<file path="src/rtl/dvsd_arb_pkg.sv">
// Shared constants and types for the round-robin arbiter.
//   N_REQ  : number of requesters (fixed at 8)
//   IDX_W  : width of an encoded requester index
//   HCNT_W : width of the hold-time counter
//   arb_state_e : arbiter FSM states
package dvsd_arb_pkg;

  localparam int N_REQ  = 8;
  localparam int IDX_W  = 3;
  localparam int HCNT_W = 8;

  typedef enum logic {
    IDLE  = 1'b0,
    GRANT = 1'b1
  } arb_state_e;

endpackage

</file>
<file path="src/rtl/dvsd_rr_pick.sv">
// Combinational cyclic priority encoder.
// Finds the lowest set bit of vec at or after position start, wrapping 7->0.
//   vec   in  [7:0] : candidate vector
//   start in  [2:0] : first index searched
//   idx   out [2:0] : winning index (meaningless when found=0)
//   found out       : at least one bit of vec is set
module dvsd_rr_pick
  import dvsd_arb_pkg::*;
(
  input  logic [N_REQ-1:0] vec,
  input  logic [IDX_W-1:0] start,
  output logic [IDX_W-1:0] idx,
  output logic             found
);

  logic [2*N_REQ-1:0] dbl;
  logic [2*N_REQ-1:0] dbl_sh;
  logic [N_REQ-1:0]   rot;
  logic [IDX_W-1:0]   off;

  // Rotate so that position 'start' lands on bit 0, pick the lowest set
  // bit with a fixed priority, then add 'start' back to un-rotate.
  always_comb begin
    dbl    = {vec, vec};
    dbl_sh = dbl >> start;
    rot    = dbl_sh[N_REQ-1:0];
    found  = |rot;
    off    = '0;
    for (int i = N_REQ - 1; i >= 0; i--) begin
      if (rot[i]) off = IDX_W'(i);
    end
    idx = start + off;
  end

endmodule

</file>
<file path="src/rtl/dvsd_rr_arbiter.sv">
// Eight-way round-robin arbiter with registered one-hot grant, encoded
// index and an optional hold-time limit that preempts an owner only when
// some other requester is waiting.
//   clk     in       : clock, rising edge
//   rst     in       : synchronous active-high reset
//   en      in       : enable; low blocks new grants and releases the owner
//   req     in  [7:0]: request lines
//   gnt     out [7:0]: registered one-hot grant
//   gnt_idx out [2:0]: registered index of gnt; holds last value when idle
//   gnt_vld out      : registered; a grant is active
//   eno     out      : combinational en & ~|req
//   gs      out      : same as gnt_vld
module dvsd_rr_arbiter
  import dvsd_arb_pkg::*;
#(
  parameter int N_REQ_P  = N_REQ,
  parameter int MAX_HOLD = 16
) (
  input  logic             clk,
  input  logic             rst,
  input  logic             en,
  input  logic [N_REQ-1:0] req,
  output logic [N_REQ-1:0] gnt,
  output logic [IDX_W-1:0] gnt_idx,
  output logic             gnt_vld,
  output logic             eno,
  output logic             gs
);

  // With the limit disabled the counter simply saturates at its full range.
  localparam logic [HCNT_W-1:0] HCNT_MAX =
    (MAX_HOLD == 0) ? {HCNT_W{1'b1}} : HCNT_W'(MAX_HOLD - 1);
  localparam bit LIMIT_ON = (MAX_HOLD != 0);

  arb_state_e        state_q, state_d;
  logic [IDX_W-1:0]  ptr_q, ptr_d;
  logic [HCNT_W-1:0] hcnt_q, hcnt_d;
  logic [N_REQ-1:0]  gnt_q, gnt_d;
  logic [IDX_W-1:0]  gnt_idx_q, gnt_idx_d;
  logic              gnt_vld_q, gnt_vld_d;

  logic [N_REQ-1:0]  owner_oh;
  logic [N_REQ-1:0]  others;
  logic [N_REQ-1:0]  pick_vec;
  logic [IDX_W-1:0]  pick_start;
  logic [IDX_W-1:0]  pick_idx;
  logic              pick_found;
  logic              limit_hit;
  logic              release_c;

  assign owner_oh = N_REQ'(1) << gnt_idx_q;
  assign others   = req & ~owner_oh;

  // One shared picker: from ptr when idle, from the slot after the owner
  // (owner masked out) when handing over.
  assign pick_vec   = (state_q == GRANT) ? others : req;
  assign pick_start = (state_q == GRANT) ? gnt_idx_q + IDX_W'(1) : ptr_q;

  dvsd_rr_pick u_pick (
    .vec   (pick_vec),
    .start (pick_start),
    .idx   (pick_idx),
    .found (pick_found)
  );

  assign limit_hit = LIMIT_ON && (hcnt_q == HCNT_MAX) && (|others);
  assign release_c = ~req[gnt_idx_q] | ~en | limit_hit;

  always_comb begin
    state_d   = state_q;
    ptr_d     = ptr_q;
    hcnt_d    = hcnt_q;
    gnt_d     = gnt_q;
    gnt_idx_d = gnt_idx_q;
    gnt_vld_d = gnt_vld_q;
    unique case (state_q)
      IDLE: begin
        if (en && (|req)) begin
          state_d   = GRANT;
          gnt_d     = N_REQ'(1) << pick_idx;
          gnt_idx_d = pick_idx;
          gnt_vld_d = 1'b1;
          hcnt_d    = '0;
        end
      end
      GRANT: begin
        if (release_c) begin
          ptr_d  = gnt_idx_q + IDX_W'(1);
          hcnt_d = '0;
          if (en && pick_found) begin
            // Back-to-back handover, no idle bubble.
            gnt_d     = N_REQ'(1) << pick_idx;
            gnt_idx_d = pick_idx;
          end else begin
            state_d   = IDLE;
            gnt_d     = '0;
            gnt_vld_d = 1'b0;
          end
        end else if (hcnt_q != HCNT_MAX) begin
          hcnt_d = hcnt_q + HCNT_W'(1);
        end
      end
      default: state_d = IDLE;
    endcase
  end

  always_ff @(posedge clk) begin
    if (rst) begin
      state_q   <= IDLE;
      ptr_q     <= '0;
      hcnt_q    <= '0;
      gnt_q     <= '0;
      gnt_idx_q <= '0;
      gnt_vld_q <= 1'b0;
    end else begin
      state_q   <= state_d;
      ptr_q     <= ptr_d;
      hcnt_q    <= hcnt_d;
      gnt_q     <= gnt_d;
      gnt_idx_q <= gnt_idx_d;
      gnt_vld_q <= gnt_vld_d;
    end
  end

  assign gnt     = gnt_q;
  assign gnt_idx = gnt_idx_q;
  assign gnt_vld = gnt_vld_q;
  assign gs      = gnt_vld_q;
  assign eno     = en & ~(|req);

endmodule

</file>
<file path="config.mk">
export PLATFORM = ihp-sg13g2
export DESIGN_NAME = dvsd_rr_arbiter
export DESIGN_NICKNAME = d
export VERILOG_FILES = /design/src/rtl/dvsd_arb_pkg.sv /design/src/rtl/dvsd_rr_pick.sv /design/src/rtl/dvsd_rr_arbiter.sv
export SDC_FILE = /design/constraint.sdc
export NUM_CORES = 1
export LEC_CHECK = 0
export BUFFER_PORTS_ARGS = -buffer_cell sg13g2_buf_2
export CAP_MARGIN = 0
export CORE_MARGIN = 18
export CORE_UTILIZATION = 41
export DETAILED_ROUTE_END_ITERATION = 8
export PLACE_DENSITY = 0.69
export SYNTH_ARGS = -nofsm -noshare
export SYNTH_HDL_FRONTEND = slang
export SYNTH_SLANG_ARGS = --single-unit
</file>
<file path="constraint.sdc">
create_clock -name clk -period 4.85 [get_ports clk]
set_input_delay 0.97 -clock clk [delete_from_list [all_inputs] [get_ports clk]]
set_output_delay 0.97 -clock clk [all_outputs]
set_load 0.01 [all_outputs]
</file>
==> metrics.md, run 1 <==
| Metric | Value |
|---|---|
| Switch share | `between 20 and 30%` |
| Final period utilization | `53.14%` |
| Area delta synth->final | `7.695%` |
| FMAX | `roughly 390 MHz` |
| Slew margin rel. | `between 70% and 80%` |
| Synth Area per Inst | `~14 µm²` |
| FP Rows | `27` |
| Worst endpoint required time | `a little under 4000 ps` |
| Synth Cell Area | `~4400 µm²` |
| Register area share after synthesis | `about a quarter` |
| Total gr overflow | `0` |
| Top Usage Layer GRT | `Metal2` |
| Share of cells above drive strength 1 | `between 10% and 20%` |
| Slew Limit Fails | `0` |
| Inserted Clock Buffers | `5` |
| Post-CTS setup buffer count | `0` |
| Max-fanout violation count | `0` |
| Routed WL | `roughly 9 mm` |
| Unrepaired setup endpoints after global routing | `no` |
| CTS Hold Bufs | `0` |
| Die extent in y | `139.7 µm` |
| CP Max Fanout | `8` |
| R2R cell count | `13` |
| Worst hold path depth | `2` |
| Most frequent cells in the layout | `o21ai_1, buf_1, nand2_1` |
| Largest net degree at the start of global routing | `9` |
| Cell taking the most area after synthesis | `dfrbpq_1` |
| Worst Path Arrival | `between 1500 and 2000 ps` |
| Seq cells post-synth | `24` |
| CTS tree | `built` |
| Overall power | `approximately 590 µW` |
| Detail Placement HPWL | `7.089 mm` |
| Slew at the pin with the worst max-slew slack | `just over 500 ps` |
| Unique masters post-synth | `37` |
| Setup tns final | `0 ps` |
| Wirelength per Cell | `23.53 µm` |
| Initial core utilization | `roughly two fifths` |
| Max_cap viols | `0` |
| Status | `finished, final reports clean` |
| WS Path Type | `in2out` |
| Starting DRT DRC Count | `between 200 and 250` |
| Maximum clock path buffer count | `2` |
| CP startpoint kind | `input pin` |
| Skew-Pair Late Insertion Delay | `200 ps` |
| Sequential Power Share | `between 40% and 50%` |
| Horiz. Die Dim | `roughly 140 µm` |
| H-tree depth | `2` |
| Clk slew on worst S/H paths | `40 ps` |
| Min cycle time layout | `between 2000 and 3000 ps` |
| Syn Inst Count | `about 320` |
| Final setup violating endpoints | `0` |
| GR Util Metal3 | `a little under a tenth` |
| # Taps | `0` |
| DR vias | `approximately 2400` |
| Leading cell type in the layout, fill and taps excluded | `o21ai_1` |
| Hold Slack | `286.8 ps` |
| Clock Power Share | `around 14%` |
| # nets final | `between 300 and 400` |
| FILL cells | `roughly 670` |
| Largest cells by area after synthesis | `dfrbpq_1, mux4_1, o21ai_1` |
| I/O Pins | `25` |
| Worst vdd ir | `roughly 0.0016 V` |
| Vias in the first global route | `approximately 2400` |
| Yosys warns | `1` |
| Gate power share | `37.0%` |
| Final antenna-violating net count | `0` |
| Hold Crit Class | `reg2reg` |
| Clock Sinks | `24` |
| P_int | `roughly 420 µW` |
| First-pass GRT wire length | `around 15 mm` |
| GR Util Metal4 | `0%` |
| Initial antenna violation count | `0` |
| Metal2 Use GR | `between 15 and 20%` |
| Total GRT Usage | `6.300%` |
| Core Region | `10530 µm²` |
| Vias per std cell | `~6.5` |
| Sw Pwr | `between 150 and 200 µW` |
| Port Buffer Count | `24` |
| P_leak | `377.5 nW` |
| Max Clock Skew | `around 5.2 ps` |
| Power per cell area | `between 100 and 150 nW/µm²` |
| N_diodes | `0` |
| Die area | `19520 µm²` |
| Worst Setup End Kind | `output port` |
| Residual DRC | `0` |
| Share of the synthesized area in the top cell type | `between 20% and 30%` |
| RePlAce Congestion | `approximately 0.47` |
| Hold Fails Final Rpt | `0` |
| CTS root buffer | `buf_4` |
| Post-CTS Resized | `0` |
| First-pass DRT Iterations | `4` |
[synth_stat cells, drive strengths merged]
master   n
o21ai   32
nand2   30
and2    26
dfrbpq  24
a21oi   23
buf     23
a21o    15
nor2    15
nor3    13
a22oi   12
or2     12
nand2b  11
nand3   11
nor2b   11
a221oi   9
inv      9
mux4     8
and3     7
nand4    7
xnor2    7
mux2     6
nor4     3
or3      2
or4      1
tiehi    1
xor2     1
[path summary, 6_finish.rpt]
path / start / endpoint / slack [ps]
worst min-delay path: gnt[0] / gnt[0] / 290
worst max-delay path: req[5] / eno / 2270
worst max register to register: gnt_idx[0] / gnt[5] / 2400
worst min register to register: gnt[0] / gnt[0] / 290
[layer usage]
metal / wire, µm / vias up
Metal1: - / 1260
Metal2: 4893 / 1110
Metal3: 3708 / 67
Metal4: 246 / 0
Metal5: 0 / -
[registers in the layout, summed over array words and instances (netlist names)]
name and count:
ptr_q 3, gnt_idx 3, state_q 1, gnt 8, gnt_vld 1, hcnt_q 8
[power by group through the flow]
stage	combinational (mW)	clock (mW)	sequential, mW
2_1_floorplan	0.180	0	0.297
6_report	0.219	0.0814	0.292
3_3_place_gp	0.213	0	0.295
5_1_grt	0.242	0.0934	0.293
3_5_place_dp	0.215	0	0.295
4_1_cts	0.216	0.0842	0.292
[kinds of logic after synthesis]
logic type             Yosys count  synth area share, %
AND/OR/NAND/NOR                149                30.79
AO/OA/AOI/OAI                   91                21.93
buffers and inverters           32                8.396
flip-flops                      24                26.67
multiplexers                    14                9.425
XOR/XNOR                         8                2.634
other                            1               0.1646
[stage by stage]
| step | util (%) | std cells | instance area (µm²) | worst slack, ps |
|---|---|---|---|---|
| floorplan | - | 342 | 4576 | 2430 |
| global placement | 44.39 | 371 | 4676 | 2174 |
| detailed placement | 44.39 | 371 | 4676 | 2142 |
| CTS | 45.08 | 376 | 4748 | 2248 |
| global route | 45.08 | 376 | 4748 | 2114 |
| finish | 45.08 | 376 | 4748 | 2273 |
[critical path: stages]
cell and delay (ps):
buf_2 100, or2_1 130, nor3_1 160, and3_1 160, buf_2 90
[area by class of cell]
type	instances	area, µm²	share of cell area, %
Multi-Input combinational cell	262	2856	60.15
Sequential cell	24	1176	24.76
Timing Repair Buffer	52	420.9	8.865
Tie cell	24	174.2	3.668
Clock buffer	5	72.58	1.528
Inverter	9	48.99	1.032
Power figures use the tool's default switching activity.
==> run 2, diff against run 1 <==
- PLACE_DENSITY: 0.69 -> 0.72
- clock period: 4.85 -> 2.25 ns (I/O delays scaled with it)
==> run 2 against run 1 <==
Effect of this change: critical path depth grew 8; cell count grew 5.3%; combinational power grew 130%; clock-buffer cell count is the same; core utilization grew 1.7 points; die area is the same; routed wire length grew 2.8%; flip-flop and latch count is the same; register-to-register slack lost 2300 ps; global-route usage is essentially flat; clock power grew 110%; via count grew 3.6%; largest power group unchanged.
==> metrics.md, run 2 (same netlist as run 1, synthesis figures left out) <==
| Metric | Value |
|---|---|
| Vias per std cell | `around 6.4` |
| FMAX | `473.4 MHz` |
| CP Max Fanout | `7` |
| N_diodes | `0` |
| Worst Setup End Kind | `register` |
| Crit path buf inv count | `3` |
| CP Cell Sequence | `buf_1 > nand2b_1 > o21ai_1 > buf_1 > a221oi_1 > or2_1 > a22oi_1 > and3_1 > a21oi_2 > a221oi_1 > a22oi_1 > buf_2 > a21o_1` |
| Placed insts | `roughly 380` |
| Most frequent cells in the layout | `buf_1, o21ai_1, buf_2, nand2_1` |
| Port Buffer Count | `24` |
| Horiz. Die Dim | `between 100 and 150 µm` |
| Vias in the first global route | `approximately 2500` |
| Initial core utilization | `about two fifths` |
| Initial antenna violation count | `0` |
| Hold Fails Final Rpt | `0` |
| Largest net degree at the start of global routing | `9` |
| Max Clock Skew | `about 2 ps` |
| Clk slew on worst S/H paths | `~40 ps` |
| WS Path Type | `reg2reg` |
| DR vias | `2525` |
| Slew at the pin with the worst max-slew slack | `between 200 and 300 ps` |
| P_leak | `approximately 370 nW` |
| Leading cell type in the layout, fill and taps excluded | `buf_1` |
| First-pass GRT wire length | `about 15 mm` |
| Area delta synth->final | `11.85%` |
| Total gr overflow | `0` |
| Worst Hold Launch | `gnt[0]` |
| Routed WL | `9.100 mm` |
| CTS root buffer | `buf_4` |
| Final core occ | `a little under half` |
| Detail Placement HPWL | `7.254 mm` |
| # nets final | `between 400 and 500` |
| Setup tns final | `0 ps` |
| I/O Pins | `25` |
| # Taps | `0` |
| Maximum clock path buffer count | `2` |
| CP max stage cell | `dfrbpq_1` |
| Die extent in y | `about 140 µm` |
| Skew-Pair Late Insertion Delay | `~190 ps` |
| Slew margin rel. | `between 80% and 90%` |
| Worst vdd ir | `0.002292 V` |
| Final instance area | `roughly 4900 µm²` |
| Worst endpoint required time | `2330 ps` |
| H-tree depth | `2` |
| Max incr delay on CP | `~250 ps` |
| CP delay by family, top | `compound AO/OA/AOI/OAI gates` |
| First-pass DRT Iterations | `4` |
| Area after DPL | `4801 µm²` |
| Wirelength per Cell | `22.98 µm` |
| Min cycle time layout | `between 2000 and 2500 ps` |
| Core Region | `between 10000 and 15000 µm²` |
| Final period utilization | `a little over nine tenths` |
| Power per cell area | `264.7 nW/µm²` |
| Max-fanout violation count | `0` |
| Final antenna-violating net count | `0` |
| Inserted Clock Buffers | `5` |
| Unrepaired setup endpoints after global routing | `no` |
| CTS tree | `built` |
| Total GRT Usage | `around 6.3%` |
| Max_cap viols | `0` |
| Die area | `around 20000 µm²` |
| Starting DRT DRC Count | `204` |
| Setup crit start | `state_q` |
| Hold Crit Class | `reg2reg` |
| RePlAce Congestion | `0.4715` |
| CP startpoint kind | `register` |
| Clock Sinks | `24` |
| Worst Path Arrival | `between 2000 and 2500 ps` |
| Residual DRC | `0` |
| Share of cells above drive strength 1 | `between 10% and 20%` |
| Final setup violating endpoints | `0` |
| Status | `finished, final reports clean` |
| Non-Filler Instances | `between 300 and 400` |
| Worst R2R Start | `state_q` |
| FP Rows | `27` |
| Slew Limit Fails | `0` |
==> run 2: cell types whose count changed in the layout (fill, tap and decap cells not counted) <==
cell      change
buf_4         +1
buf_8         +1
buf_2         +5
buf_1        +13
nor2b_2       +1
nor2b_1       -1
dfrbpq_1      -1
dfrbpq_2      +1
==> run 2: cell type report <==
type	instances	area, µm²
tie cells	24	174.2
clock buffers	5	72.58
inverters	9	48.99
repair buffers	72	598.8
fillers	669	5601
multi-input cells	262	2859
flip-flops and latches	24	1178
==> run 2: through the flow <==
step / hold WS, ps / total power, mW / setup slack, ps
6_report: 289.1 / 1.305 / 137.5
3_3_place_gp: 279.2 / 1.112 / 131.3
4_1_cts: 290.8 / 1.294 / 87.30
5_1_grt: 305.9 / 1.372 / 13.49
2_1_floorplan: 268.3 / 1.027 / 402.3
3_5_place_dp: 277.7 / 1.120 / 111.4
==> run 2: tightest hold or removal path: cells and delay by family, from the launching register on <==
kind / cells / cell delay [ps]
flip-flops: 1 / 180
AND/OR/NAND/NOR: 1 / 40
AO/OA/AOI/OAI: 1 / 40
==> run 2: final timing paths <==
kind	cells after the start	slack [ps]	to
worst max-delay path	13	140	gnt[6]
worst min-delay path	2	290	gnt[0]
worst max register to register	13	140	gnt[6]
worst min register to register	2	290	gnt[0]
==> run 2: power by group <==
group	total, mW	internal [mW]	switching [mW]
clock	0.174	0.0820	0.0917
combinational	0.499	0.228	0.271
sequential	0.633	0.616	0.0168
total	1.31	0.926	0.379
==> run 2: what timing repair did <==
| item | 4_1_cts | 5_1_grt |
|---|---|---|
| gates resized for setup | 0 | 3 |
| hold buffers | 0 | 0 |
| setup endpoints to repair | 0 | 9 |
| setup buffers | 0 | 7 |
| endpoints found under the hold margin | 0 | 0 |
==> run 2: metal layers <==
metal	GRT usage [%]	wire length [µm]	vias up
Metal1	-	-	1303
Metal2	16.45	4864	1138
Metal3	9.382	3773	84
Metal4	0.1688	462	0
Metal5	0	0	-
==> run 3, diff against run 2 <==
- CORE_ASPECT_RATIO: not set -> 0.6
- SYNTH_HIERARCHICAL: not set -> 1
==> run 3 against run 2 <==
Effect of this change: the run now ends with negative setup slack unresolved; flip-flop and latch count unchanged; sequential power increased by 7.0%; hold slack improved by 43 ps; critical path type unchanged; via count up 0.99%; core utilization up 6.6 points; global-route usage up 0.14 points; clock-buffer cell count is the same; area after synthesis shrank 2.5%; non-clock buffer count is 27 higher.
==> metrics.md, run 3 <==
| Metric | Value |
|---|---|
| Status | `finished, violations left` |
| Failing checks | `negative setup slack` |
| Clock Sinks | `24` |
| CP Cell Sequence | `xnor2_1 > a21oi_2 > buf_8 > buf_8 > buf_1 > nor2b_2 > a22oi_1 > mux4_1 > a221oi_1 > buf_2 > nand2_2 > a21oi_2 > xnor2_1 > nand2_2 > nor4_2 > mux2_1` |
| Unrepaired setup endpoints after global routing | `yes` |
| Wirelength per Cell | `roughly 23 µm` |
| Register area share after synthesis | `between 20 and 30%` |
| P_leak | `~320 nW` |
| Worst R2R Start | `gnt_idx[1]` |
| Area delta synth->final | `23.59%` |
| Share of cells above drive strength 1 | `20.37%` |
| Worst Setup End Kind | `register` |
| Most common library cells after synthesis | `a21oi_1, inv_1, nor2b_1, dfrbpq_1, nor2_1` |
| RePlAce Congestion | `0.5385` |
| Syn Inst Count | `317` |
| Xor/xnor share of the synthesized area | `1.688%` |
| Synth Area per Inst | `13.57 µm²` |
| Total gr overflow | `0` |
| Seq cells post-synth | `24` |
| Vias per std cell | `between 5 and 6` |
| Worst Hold Launch | `gnt_vld` |
| Max incr delay on CP | `between 200 and 250 ps` |
| CP delay by family, top | `simple AND/OR/NAND/NOR gates` |
| CP startpoint kind | `register` |
| Starting DRT DRC Count | `116` |
| FP Rows | `20` |
| Setup ws final | `-21.70 ps` |
| Slew Limit Fails | `0` |
| Skew-Pair Late Insertion Delay | `between 150 and 200 ps` |
| CP Max Fanout | `6` |
| Synth Cell Area | `between 4000 and 5000 µm²` |
| Largest cells by area after synthesis | `dfrbpq_1, mux2_1, a21oi_1` |
| Core Region | `9943 µm²` |
| Leading cell type in the layout, fill and taps excluded | `buf_1` |
| Share of the synthesized area in the top cell type | `a little over a quarter` |
| H-tree depth | `2` |
| Final antenna-violating net count | `0` |
| Hold Slack | `~330 ps` |
| CTS root buffer | `buf_4` |
| Vias in the first global route | `~2600` |
| FILL cells | `between 500 and 600` |
| Slew margin rel. | `88.29%` |
| Hold Fails Final Rpt | `0` |
| DR vias | `2550` |
| Setup tns final | `-21.70 ps` |
| First-pass DRT Iterations | `4` |
| CTS tree | `built` |
| Simple-Gate Fraction of Synth Area | `between 20% and 30%` |
| Most frequent cells in the layout | `buf_1, buf_2, inv_1, nor2b_1, tiehi` |
| Compound-Gate Fraction of Synth Area | `roughly a fifth` |
| Place WS | `-82.28 ps` |
| Yosys warns | `4` |
| # nets final | `440` |
| Area after DPL | `4859 µm²` |
| Min cycle time layout | `between 2000 and 2500 ps` |
| # Taps | `0` |
| Detail Placement HPWL | `between 7 and 8 mm` |
| Largest net degree at the start of global routing | `9` |
| Setup crit start | `gnt_idx[1]` |
| Max Clock Skew | `just over 5 ps` |
| Slew at the pin with the worst max-slew slack | `between 200 and 300 ps` |
| Die extent in y | `between 100 and 150 µm` |
| Final instance area | `between 5000 and 6000 µm²` |
| Maximum clock path buffer count | `2` |
| Max_cap viols | `0` |
| N_diodes | `0` |
| Unique masters post-synth | `34` |
| Routed WL | `approximately 10 mm` |
| Cell taking the most area after synthesis | `dfrbpq_1` |
| Final setup violating endpoints | `1` |
| Worst Path Arrival | `approximately 2400 ps` |
| Clk slew on worst S/H paths | `~40 ps` |
| I/O Pins | `25` |
| Inserted Clock Buffers | `5` |
| WS Path Type | `reg2reg` |
| Largest family of logic cells by synthesized area | `simple AND/OR/NAND/NOR gates` |
| First-pass GRT wire length | `14.95 mm` |
| Final period utilization | `101.0%` |
| Total GRT Usage | `approximately 6.4%` |
| Residual DRC | `0` |
| Crit path buf inv count | `4` |
| Initial core utilization | `between 40% and 50%` |
| Hold Crit Class | `reg2reg` |
| FMAX | `440.2 MHz` |
| Port Buffer Count | `24` |
| Max-fanout violation count | `0` |
| Main synth FF type | `dfrbpq_1` |
| Overall power | `about 1.7 mW` |
| Count leader, synth | `a21oi_1` |
| Power per cell area | `approximately 330 nW/µm²` |
| CP max stage cell | `dfrbpq_2` |
| Worst vdd ir | `0.002573 V` |
| Worst endpoint required time | `2330 ps` |
| Mux contribution to synthesized area | `13.33%` |
| Initial antenna violation count | `0` |
| R2R Setup Slk | `-20 ps` |
| Die area | `19400 µm²` |
| Horiz. Die Dim | `168.2 µm` |
==> run 3: cell count changes after synthesis, sizes merged, moves of 6 or more <==
cell   before  now
nor2       15   24
buf        23   17
mux2        6   25
and3        7    1
and2       26   10
or2        12    4
o21ai      32   20
a21oi      23   32
a21o       15    5
inv         9   30
nand2      30   20
nor2b      11   30
==> run 3: worst paths after layout <==
check,depth (start not counted),to
setup reg to reg,16,gnt[4]
setup / recovery,16,gnt[4]
hold / removal,2,gnt_vld
hold reg to reg,2,gnt_vld
==> run 3: worst reg2reg max path, stage by stage, from the launching register on <==
cell	delay [ps]
dfrbpq_2	230
xnor2_1	140
a21oi_2	120
buf_8	110
buf_8	70
buf_1	70
nor2b_2	100
a22oi_1	100
mux4_1	220
a221oi_1	140
buf_2	130
nand2_2	60
a21oi_2	80
xnor2_1	150
nand2_2	150
nor4_2	180
mux2_1	120
==> run 3: where the power goes <==
part,total (mW),switching [mW],internal [mW]
registers,0.677,0.0282,0.649
clock network,0.172,0.0901,0.0820
logic,0.892,0.447,0.445
==> run 3: routing by layer <==
| metal | vias up | wire length [µm] | GRT usage [%] | part of all wire [%] |
|---|---|---|---|---|
| Metal1 | 1329 | - | - | - |
| Metal2 | 1155 | 4460 | 12.88 | 46 |
| Metal3 | 66 | 5056 | 12.67 | 52 |
| Metal4 | 0 | 285 | 0 | 2.9 |
| Metal5 | - | 0 | 0 | 0 |
==> run 3: area by class of cell <==
class / count / area [µm²] / share of cell area (%)
repair buffers: 99 / 912.6 / 17.17
inverters: 30 / 165.1 / 3.107
clock buffers: 5 / 72.58 / 1.366
multi-input cells: 245 / 2807 / 52.82
flip-flops and latches: 24 / 1183 / 22.26
tie cells: 24 / 174.2 / 3.278
==> run 3: cell families (layout without fill, tap and decap cells) <==
kind of cell | count (synthesis) | after routing
flip-flops | 24 | 24
AND/OR/NAND/NOR | 134 | 134
multiplexers | 28 | 28
other | 1 | 24
buffers and inverters | 47 | 134
XOR/XNOR | 5 | 5
AO/OA/AOI/OAI | 78 | 78
==> run 3: through the flow <==
stage          util (%)  cells
2_1_floorplan         -    340
3_3_place_gp      48.87    404
3_5_place_dp      48.87    404
4_1_cts           50.16    412
5_1_grt           53.45    427
6_report          53.45    427
==> run 3: timing repair <==
| item | in CTS | in global routing |
|---|---|---|
| pin swaps | 1 | 19 |
| setup buffers | 3 | 16 |
| hold buffers | 0 | 0 |
| resized for setup | 6 | 35 |
| endpoints found under the setup margin | 9 | 11 |
